===== config.mk =====
export PLATFORM = asap7
export DESIGN_NAME = lcd_spi_sequencer
export DESIGN_NICKNAME = d
export VERILOG_FILES = /design/src/rtl/lcd_spi_sequencer.sv
export SDC_FILE = /design/constraint.sdc
export NUM_CORES = 1
export LEC_CHECK = 0
export ABC_AREA = 1
export BUFFER_PORTS_ARGS = -buffer_cell BUFx4_ASAP7_75t_R
export CORE_MARGIN = 1
export CORE_UTILIZATION = 63
export CORNER = BC
export DETAILED_ROUTE_END_ITERATION = 6
export HOLD_SLACK_MARGIN = 10.0
export PLACE_DENSITY = 0.89
export SYNTH_ARGS = -nofsm -noshare
export SYNTH_HDL_FRONTEND = slang
export SYNTH_SLANG_ARGS = --single-unit

===== constraint.sdc =====
# times in ps, capacitances in fF
create_clock -name clk -period 790 [get_ports clk]
set_input_delay 0 -clock clk [delete_from_list [all_inputs] [get_ports clk]]
set_output_delay 0 -clock clk [all_outputs]
set_load 0.5 [all_outputs]

===== src/rtl/lcd_spi_sequencer.sv =====
// Command-queue sequencer feeding a byte-level SPI controller for an LCD.
// Queues SEND / DELAY / SETRST commands and issues them one at a time.
module lcd_spi_sequencer #(
    parameter int FIFO_DEPTH = 16,
    parameter int DELAY_UNIT = 1000,
    parameter int TIMEOUT    = 4096
) (
    input  logic                              clk,
    input  logic                              reset,
    input  logic                              cmd_valid,
    output logic                              cmd_ready,
    input  logic [1:0]                        cmd_kind,
    input  logic                              cmd_dc,
    input  logic [7:0]                        cmd_data,
    input  logic                              flush,
    input  logic                              err_clear,
    output logic                              spi_start,
    output logic [7:0]                        spi_data,
    output logic                              spi_dc,
    input  logic                              spi_busy,
    input  logic                              spi_done,
    output logic                              lcd_rst_n,
    output logic [$clog2(FIFO_DEPTH):0]       fifo_level,
    output logic                              seq_idle,
    output logic                              err_timeout
);

    localparam int AW = $clog2(FIFO_DEPTH);
    localparam int LW = AW + 1;
    localparam int DW = $clog2(255 * DELAY_UNIT + 1);
    localparam int TW = $clog2(TIMEOUT + 1);

    localparam logic [DW-1:0] DU_L    = DW'(DELAY_UNIT);
    localparam logic [TW-1:0] TO_LAST = TW'(TIMEOUT - 1);
    localparam logic [LW-1:0] DEPTH_L = LW'(FIFO_DEPTH);

    localparam logic [1:0] K_SEND   = 2'b00;
    localparam logic [1:0] K_DELAY  = 2'b01;
    localparam logic [1:0] K_SETRST = 2'b10;

    typedef enum logic [1:0] {
        S_IDLE,
        S_ISSUE,
        S_WAIT_DONE,
        S_DELAY
    } state_t;

    state_t state, state_next;

    logic [10:0]   mem [FIFO_DEPTH];
    logic [AW-1:0] wr_ptr, rd_ptr;
    logic [LW-1:0] level, level_next;
    logic          full, empty, push, pop;

    logic [10:0]   head;
    logic [1:0]    head_kind;
    logic          head_dc;
    logic [7:0]    head_data;

    logic [DW-1:0] delay_cnt;
    logic [TW-1:0] to_cnt;
    logic          latch_send, load_delay, set_rst, set_err;

    // spi_busy is informational only; the done pulse alone ends a transfer.
    logic unused_busy;
    assign unused_busy = spi_busy;

    // A command transfers on any cycle with cmd_valid && cmd_ready; cmd_ready
    // never looks at cmd_valid and is low whenever full or flushing.
    assign full      = (level == DEPTH_L);
    assign empty     = (level == '0);
    assign cmd_ready = !full && !flush;
    assign push      = cmd_valid && cmd_ready;

    assign head      = mem[rd_ptr];
    assign head_kind = head[10:9];
    assign head_dc   = head[8];
    assign head_data = head[7:0];

    assign fifo_level = level;
    assign spi_start  = (state == S_ISSUE);

    always_ff @(posedge clk) begin
        if (push) begin
            mem[wr_ptr] <= {cmd_kind, cmd_dc, cmd_data};
        end
    end

    always_ff @(posedge clk) begin
        if (reset) begin
            wr_ptr <= '0;
            rd_ptr <= '0;
            level  <= '0;
        end else begin
            level <= level_next;
            if (flush) begin
                rd_ptr <= wr_ptr;
            end else begin
                if (push) wr_ptr <= wr_ptr + AW'(1);
                if (pop)  rd_ptr <= rd_ptr + AW'(1);
            end
        end
    end

    always_comb begin
        state_next = state;
        pop        = 1'b0;
        latch_send = 1'b0;
        load_delay = 1'b0;
        set_rst    = 1'b0;
        set_err    = 1'b0;
        case (state)
            S_IDLE: begin
                if (!empty && !flush) begin
                    pop = 1'b1;
                    case (head_kind)
                        K_SEND: begin
                            latch_send = 1'b1;
                            state_next = S_ISSUE;
                        end
                        K_DELAY: begin
                            if (head_data != 8'd0) begin
                                load_delay = 1'b1;
                                state_next = S_DELAY;
                            end
                        end
                        K_SETRST: set_rst = 1'b1;
                        default: ;
                    endcase
                end
            end
            S_ISSUE: state_next = S_WAIT_DONE;
            S_WAIT_DONE: begin
                if (spi_done) begin
                    state_next = S_IDLE;
                end else if (to_cnt == TO_LAST) begin
                    set_err    = 1'b1;
                    state_next = S_IDLE;
                end
            end
            S_DELAY: begin
                if (flush || delay_cnt == DW'(1)) state_next = S_IDLE;
            end
            default: state_next = S_IDLE;
        endcase

        if (flush) begin
            level_next = '0;
        end else begin
            level_next = level + LW'(push) - LW'(pop);
        end
    end

    always_ff @(posedge clk) begin
        if (reset) begin
            state       <= S_IDLE;
            spi_data    <= 8'd0;
            spi_dc      <= 1'b0;
            lcd_rst_n   <= 1'b0;
            err_timeout <= 1'b0;
            delay_cnt   <= '0;
            to_cnt      <= '0;
            seq_idle    <= 1'b1;
        end else begin
            state <= state_next;
            if (latch_send) begin
                spi_data <= head_data;
                spi_dc   <= head_dc;
            end
            if (set_rst) lcd_rst_n <= head_data[0];
            // Full-width product: the DELAY state lasts exactly count*DELAY_UNIT cycles.
            if (load_delay) begin
                delay_cnt <= DW'(head_data) * DU_L;
            end else if (state == S_DELAY) begin
                delay_cnt <= delay_cnt - DW'(1);
            end
            if (state == S_ISSUE) begin
                to_cnt <= '0;
            end else if (state == S_WAIT_DONE) begin
                to_cnt <= to_cnt + TW'(1);
            end
            if (set_err) begin
                err_timeout <= 1'b1;
            end else if (err_clear) begin
                err_timeout <= 1'b0;
            end
            seq_idle <= (state_next == S_IDLE) && (level_next == '0);
        end
    end

endmodule

==> results of run 1 <==
[power by group]
group | internal, mW | switching, mW
Combinational | 0.643 | 0.653
Clock | 0.223 | 0.166
Sequential | 0.504 | 0.0228
Total | 1.37 | 0.841
[repair_timing]
item | 4_1_cts | 5_1_grt
hold endpoints to repair | 220 | 0
setup buffers | 0 | 0
hold buffers | 94 | 0
[sequential cells by signal (all words and copies together) (netlist names), named ones only]
register,cells
rd_ptr,4
wr_ptr,4
seq_idle,1
mem,176
lcd_rst_n,1
err_timeout,1
state,2
spi_dc,1
spi_data,8
to_cnt,13
delay_cnt,18
fifo_level,5
[path summary, 6_finish.rpt]
path,end
worst max register to register,delay_cnt[14]
worst min register to register,to_cnt[11]
worst min-delay path,err_timeout
worst max-delay path,delay_cnt[14]
[metrics by stage]
step	worst slack, ps	power, mW	utilization	instance area, um^2	cells
2_1_floorplan	245	1.73	-	188	1502
3_3_place_gp	164	1.81	0.645	189	1580
3_5_place_dp	158	1.83	0.645	189	1580
4_1_cts	150	2.21	0.693	203	1722
5_1_grt	124	2.28	0.693	203	1722
6_report	125	2.21	0.693	203	1722
[area by class of cell]
cell class | instances | area, um^2 | area share
Inverter | 116 | 5.15 | 0.0254
Sequential cell | 238 | 69.4 | 0.342
Clock buffer | 46 | 7.00 | 0.0345
Tap cell | 126 | 3.67 | 0.0181
Timing Repair Buffer | 136 | 11.2 | 0.0552
Clock inverter | 2 | 0.190 | 0.000934
Multi-Input combinational cell | 1058 | 106 | 0.524
[routing by layer]
metal,up-vias,global-route usage,wire (um)
M1,5089,-,-
M2,7141,0.276,1320
M4,81,0.0182,379
M5,0,0.0162,68
M3,861,0.247,1780
M6,0,0,0
M7,-,0,0
[critical path, stage by stage, from the launching register on]
cell      delay [ps]
DFFHQNx2          48
BUFx6f            26
AO21x1            40
AOI21x1           11
NOR2x1            12
NOR2x1            13
NOR2x2            21
INVx2             28
FAx1              38
INVx1             14
FAx1              45
FAx1              42
INVx1             13
FAx1              74
INVx1             19
NOR2x1            14
OR4x1             33
INVx1              8
AO21x1            17
AO21x1            15
XOR2x2            19
OA21x2            17
AOI21x1            8
[placed cells by master, fill, tap and decap left out, types with 6 or more instances in the layout]
cell type  instances
BUFx4             38
FAx1              20
AND3x1            47
AO21x1           167
BUFx4f             7
XOR2x2            24
AND2x2            47
OAI21x1           44
NOR2x1            72
NAND3x1            7
OR4x1              7
XNOR2x2            6
OA21x2           216
INVx1            111
DFFHQNx1         237
BUFx8             24
NAND2x1          273
AOI21x1           82
BUFx2            101
[cell families after synthesis]
family,Yosys count,synth area share
flip-flops,238,0.369
buffers and inverters,206,0.0660
AND/OR/NAND/NOR,478,0.229
adder cells (fa/ha/maj),20,0.0217
AO/OA/AOI/OAI,530,0.289
XOR/XNOR,30,0.0256
==> impl_metrics.tcl, run 1 <==
set metrics [dict create \
    io_buffers 35 \
    num_io_pins 37 \
    slew_headroom 0.275 \
    drive_gt1_frac 0.313 \
    hp-class "in -> reg" \
    ys_types 35 \
    clock-root-buffer "BUFx4" \
    fin_crit_ps 665 \
    crit_arrival_ps 723 \
    post-dp-hpwl_um 2230 \
    syn_avg_cell_area_um2 0.125 \
    routed_wl_um 3550 \
    setup_viol 0 \
    clock_latency_ps 75 \
    worst_ep_required_time_ps 848 \
    grtUsageTotal 0.115 \
    clockBufferDepth 3 \
    ys_seq_elements 238 \
    status "finished, final reports clean" \
    async_flop_share 0 \
    critPathMaxFanout 91 \
    syn_nets 1540 \
    finalWeightedCongestion 0.577 \
    synth_top_cell_by_area "DFFHQNx1" \
    maxSlewViolCount 0 \
    post_cts_resized 0 \
    synth_area_leaders "DFFHQNx1 37%, NAND2x1 13%, OA21x2 12%, AO21x1 7.8%, AOI21x1 5.1%" \
    p_leak_nw 138 \
    area_growth_pct 7.87 \
    overflow 0 \
    synthTopCellsByCount "273 x NAND2x1, 238 x DFFHQNx1, 216 x OA21x2, 167 x AO21x1, 111 x INVx1" \
    critPathKind "reg -> reg" \
    h-tree-depth 1 \
    rr_worst_depth 22 \
    die_area_um2 372 \
    synth_flop_cell "DFFHQNx1" \
    drc 0 \
    vias 13200 \
    fill_cells 1291 \
    max-vdd-ir-drop_uv 9290 \
    hold_viol 0 \
    reg2reg_slack_ps 125 \
    drt_iter0_drc 253 \
    numCtsBuffers 27 \
    ys_warn_count 1 \
    hp-start "spi_done" \
    cp-start-kind "flop" \
    synthCells 1502 \
    synth.top_cell.area_share 0.369 \
    tightest_slew_ps 232 \
    rsz0062_at_grt "false" \
    grt_pass1_wl_um 5720 \
    core_area_um2 293 \
    min_period_over_period 0.841 \
    endpoint_kind "flop" \
    wl_per_cell_um 2.06 \
    setup-tns-final_ps 0 \
    grt_pass1_vias 11900 \
    worst_hold_slack_ps 13.9 \
    ys_seq_area_frac 0.369 \
    die_w_um 19.3 \
    power.density_nw_per_um2 10900 \
    syn_area_um2 188 \
    cts_tree "done" \
    max_freq_mhz 1500 \
    maxCapViolations 0 \
    antenna_left 0 \
    path_clk_slew_ps 13 \
    grt_max_degree 92 \
    die_y_um 19.3 \
    nNetsFinal 1615 \
    vias_per_cell 7.65 \
    yosysMostFrequentCell "NAND2x1" \
    final.setup_skew_ps 6.31 \
    row_count 63 \
    drt_first_pass_iters 4 \
    cts_sinks 238 \
    n_antenna_cell 0 \
    holdPathStages 8 \
    initial_core_util 0.642 \
]
(Power assumes the default switching activity.)
==> run 2: changes to the inputs <==
--- a/config.mk
+++ b/config.mk
@@ -8,11 +8,11 @@
 export ABC_AREA = 1
 export BUFFER_PORTS_ARGS = -buffer_cell BUFx4_ASAP7_75t_R
 export CORE_MARGIN = 1
-export CORE_UTILIZATION = 63
+export CORE_UTILIZATION = 57
 export CORNER = BC
 export DETAILED_ROUTE_END_ITERATION = 6
 export HOLD_SLACK_MARGIN = 10.0
-export PLACE_DENSITY = 0.89
+export PLACE_DENSITY = 0.85
 export SYNTH_ARGS = -nofsm -noshare
 export SYNTH_HDL_FRONTEND = slang
 export SYNTH_SLANG_ARGS = --single-unit
==> constraint.sdc (replaced) <==
# times in ps, capacitances in fF
create_clock -name clk -period 560 [get_ports clk]
set_input_delay 0 -clock clk [delete_from_list [all_inputs] [get_ports clk]]
set_output_delay 0 -clock clk [all_outputs]
set_load 0.5 [all_outputs]
==> impl_metrics.tcl, run 2 (synthesis gave the netlist of run 1 again) <==
set metrics [dict create \
    status "finished, final reports clean" \
    clock_latency_ps 75 \
    cp_cell_sequence "INVx2 -> BUFx6f -> BUFx3 -> AO21x1 -> AO21x1 -> NAND2x1 -> OR2x2 -> AOI21x1 -> FAx1 -> FAx1 -> FAx1 -> BUFx3 -> XNOR2x2 -> XOR2x2 -> AND3x1 -> AO21x1 -> XNOR2x2 -> NAND2x1 -> OA21x2 -> AOI21x1" \
    reg2reg_slack_ps 13 \
    cpPeakStageDelay_ps 59 \
    nNetsFinal 1630 \
    worst_hold_slack_ps 12.6 \
    final_cell_area_um2 206 \
    fin_crit_ps 547 \
    drive_gt1_frac 0.321 \
    n_antenna_cell 0 \
    cts_sinks 238 \
    endpoint_kind "flop" \
    die_w_um 20.2 \
    post-dp-hpwl_um 2370 \
    regMostFlops "mem" \
    grt_pass1_wl_um 5860 \
    grtUsageTotal 0.108 \
    p_leak_nw 141 \
    timing.critical_path.buf_inv 4 \
    maxCapViolations 0 \
    reg.largest.list "mem: 176 flops, delay_cnt: 18 flops, to_cnt: 13 flops" \
    final_common_cell "NAND2x1" \
    initial_core_util 0.584 \
    drt_first_pass_iters 4 \
    drc 0 \
    place_ws_ps 4.54 \
    hold_viol 0 \
    min_period_over_period 0.976 \
    numCtsBuffers 28 \
    vias_per_cell 7.54 \
    row_count 66 \
    min_to "mem[7][6]" \
    wl_per_cell_um 2.11 \
    holdPathStages 6 \
    rr_worst_depth 20 \
    tightest_slew_ps 176 \
    die_area_um2 407 \
    num_io_pins 37 \
    routed_wl_um 3680 \
    area_growth_pct 9.34 \
    finalWorstSetupSlack_ps 13.2 \
    drt_iter0_drc 319 \
    max-vdd-ir-drop_uv 13200 \
    critPathTopFamily "adder cells" \
    h-tree-depth 1 \
    r2r-end "delay_cnt[15]" \
    slew_headroom 0.449 \
    crit_arrival_ps 605 \
    max_freq_mhz 1830 \
    final.setup_skew_ps 5.81 \
    overflow 0 \
    grt_pass1_vias 12000 \
    setup-tns-final_ps 0 \
    critPathMaxFanout 18 \
    core_area_um2 322 \
    die_y_um 20.2 \
    fill_cells 1472 \
    cp_num_cells 20 \
    power.density_nw_per_um2 15500 \
    grt_max_degree 41 \
    post_cts_resized 0 \
    vias 13200 \
    clockBufferDepth 3 \
    hp-start "cmd_data[6]" \
    cp-start-kind "flop" \
    path_clk_slew_ps 13 \
    rsz0062_at_grt "false" \
    maxSlewViolCount 0 \
    antenna_left 0 \
    wl_m2_um 1400 \
    worst_ep_required_time_ps 618 \
    largest_reg_flops 176 \
    critPathKind "reg -> reg" \
    final_cell_mix "273 x NAND2x1, 237 x DFFHQNx1, 216 x OA21x2" \
    slowest_stage "FAx1" \
    clock-root-buffer "BUFx4" \
    postPlaceCellArea_um2 191 \
    io_buffers 35 \
    setup_viol 0 \
    hp-class "in -> reg" \
    cts_tree "done" \
    dr_wl_m4_um 383 \
    finalWeightedCongestion 0.571 \
    wl_m3_um 1840 \
]
run 2: cell count changes in the layout (fill, tap and decap cells not counted):
cell,delta
BUFx12,+1
BUFx2,-7
BUFx3,+13
BUFx4f,+2
BUFx6f,+7
BUFx8,+2
CKINVDCx5p33,+1
INVx3,-1
INVx6,-1
run 2: power by group:
| group | switching (mW) | total, mW | internal (mW) |
|---|---|---|---|
| sequential | 0.0323 | 0.744 | 0.711 |
| combinational | 0.933 | 1.87 | 0.935 |
| clock | 0.235 | 0.583 | 0.348 |
run 2: worst max path at each step:
stage | from | to | slack (ps)
finish | flop | delay_cnt[15] | 13
floorplan | flop | delay_cnt[14] | 15
global placement | flop | delay_cnt[15] | 13
global route | flop | delay_cnt[15] | 0.8
CTS | flop | delay_cnt[14] | 4
detailed placement | flop | delay_cnt[15] | 5
run 2: worst register-to-register path: stages (launching register included):
cell	delay, ps
DFFHQNx2	49
INVx2	14
BUFx6f	22
BUFx3	32
AO21x1	16
AO21x1	13
NAND2x1	10
OR2x2	19
AOI21x1	33
FAx1	62
FAx1	55
FAx1	45
BUFx3	20
XNOR2x2	24
XOR2x2	28
AND3x1	22
AO21x1	16
XNOR2x2	22
NAND2x1	7
OA21x2	15
AOI21x1	9
run 2: what timing repair did:
item	in CTS	in global routing
setup buffers	0	2
endpoints found under the setup margin	0	4
hold buffers	88	0
hold endpoints to repair	220	0
run 2: layout make-up:
cell class | count | area [um^2] | area share
Clock inverter | 1 | 0.321 | 0.00156
Tap cell | 132 | 3.85 | 0.0187
Inverter | 116 | 5.15 | 0.0250
Timing Repair Buffer | 150 | 12.9 | 0.0628
Clock buffer | 50 | 7.74 | 0.0376
Multi-Input combinational cell | 1058 | 106 | 0.517
Sequential cell | 238 | 69.4 | 0.337
run 2: routing by layer:
metal / part of all wire / track usage
M7: 0 / 0
M6: 0 / 0
M5: 0.016 / 0.0132
M4: 0.10 / 0.0169
M3: 0.50 / 0.226
M2: 0.38 / 0.265
run 2: per-stage QoR:
| stage | cells | util | total power [mW] |
|---|---|---|---|
| floorplan | 1502 | - | 2.45 |
| global placement | 1604 | 0.593 | 2.57 |
| detailed placement | 1604 | 0.593 | 2.59 |
| CTS | 1743 | 0.638 | 3.17 |
| global route | 1745 | 0.638 | 3.29 |
| finish | 1745 | 0.638 | 3.19 |
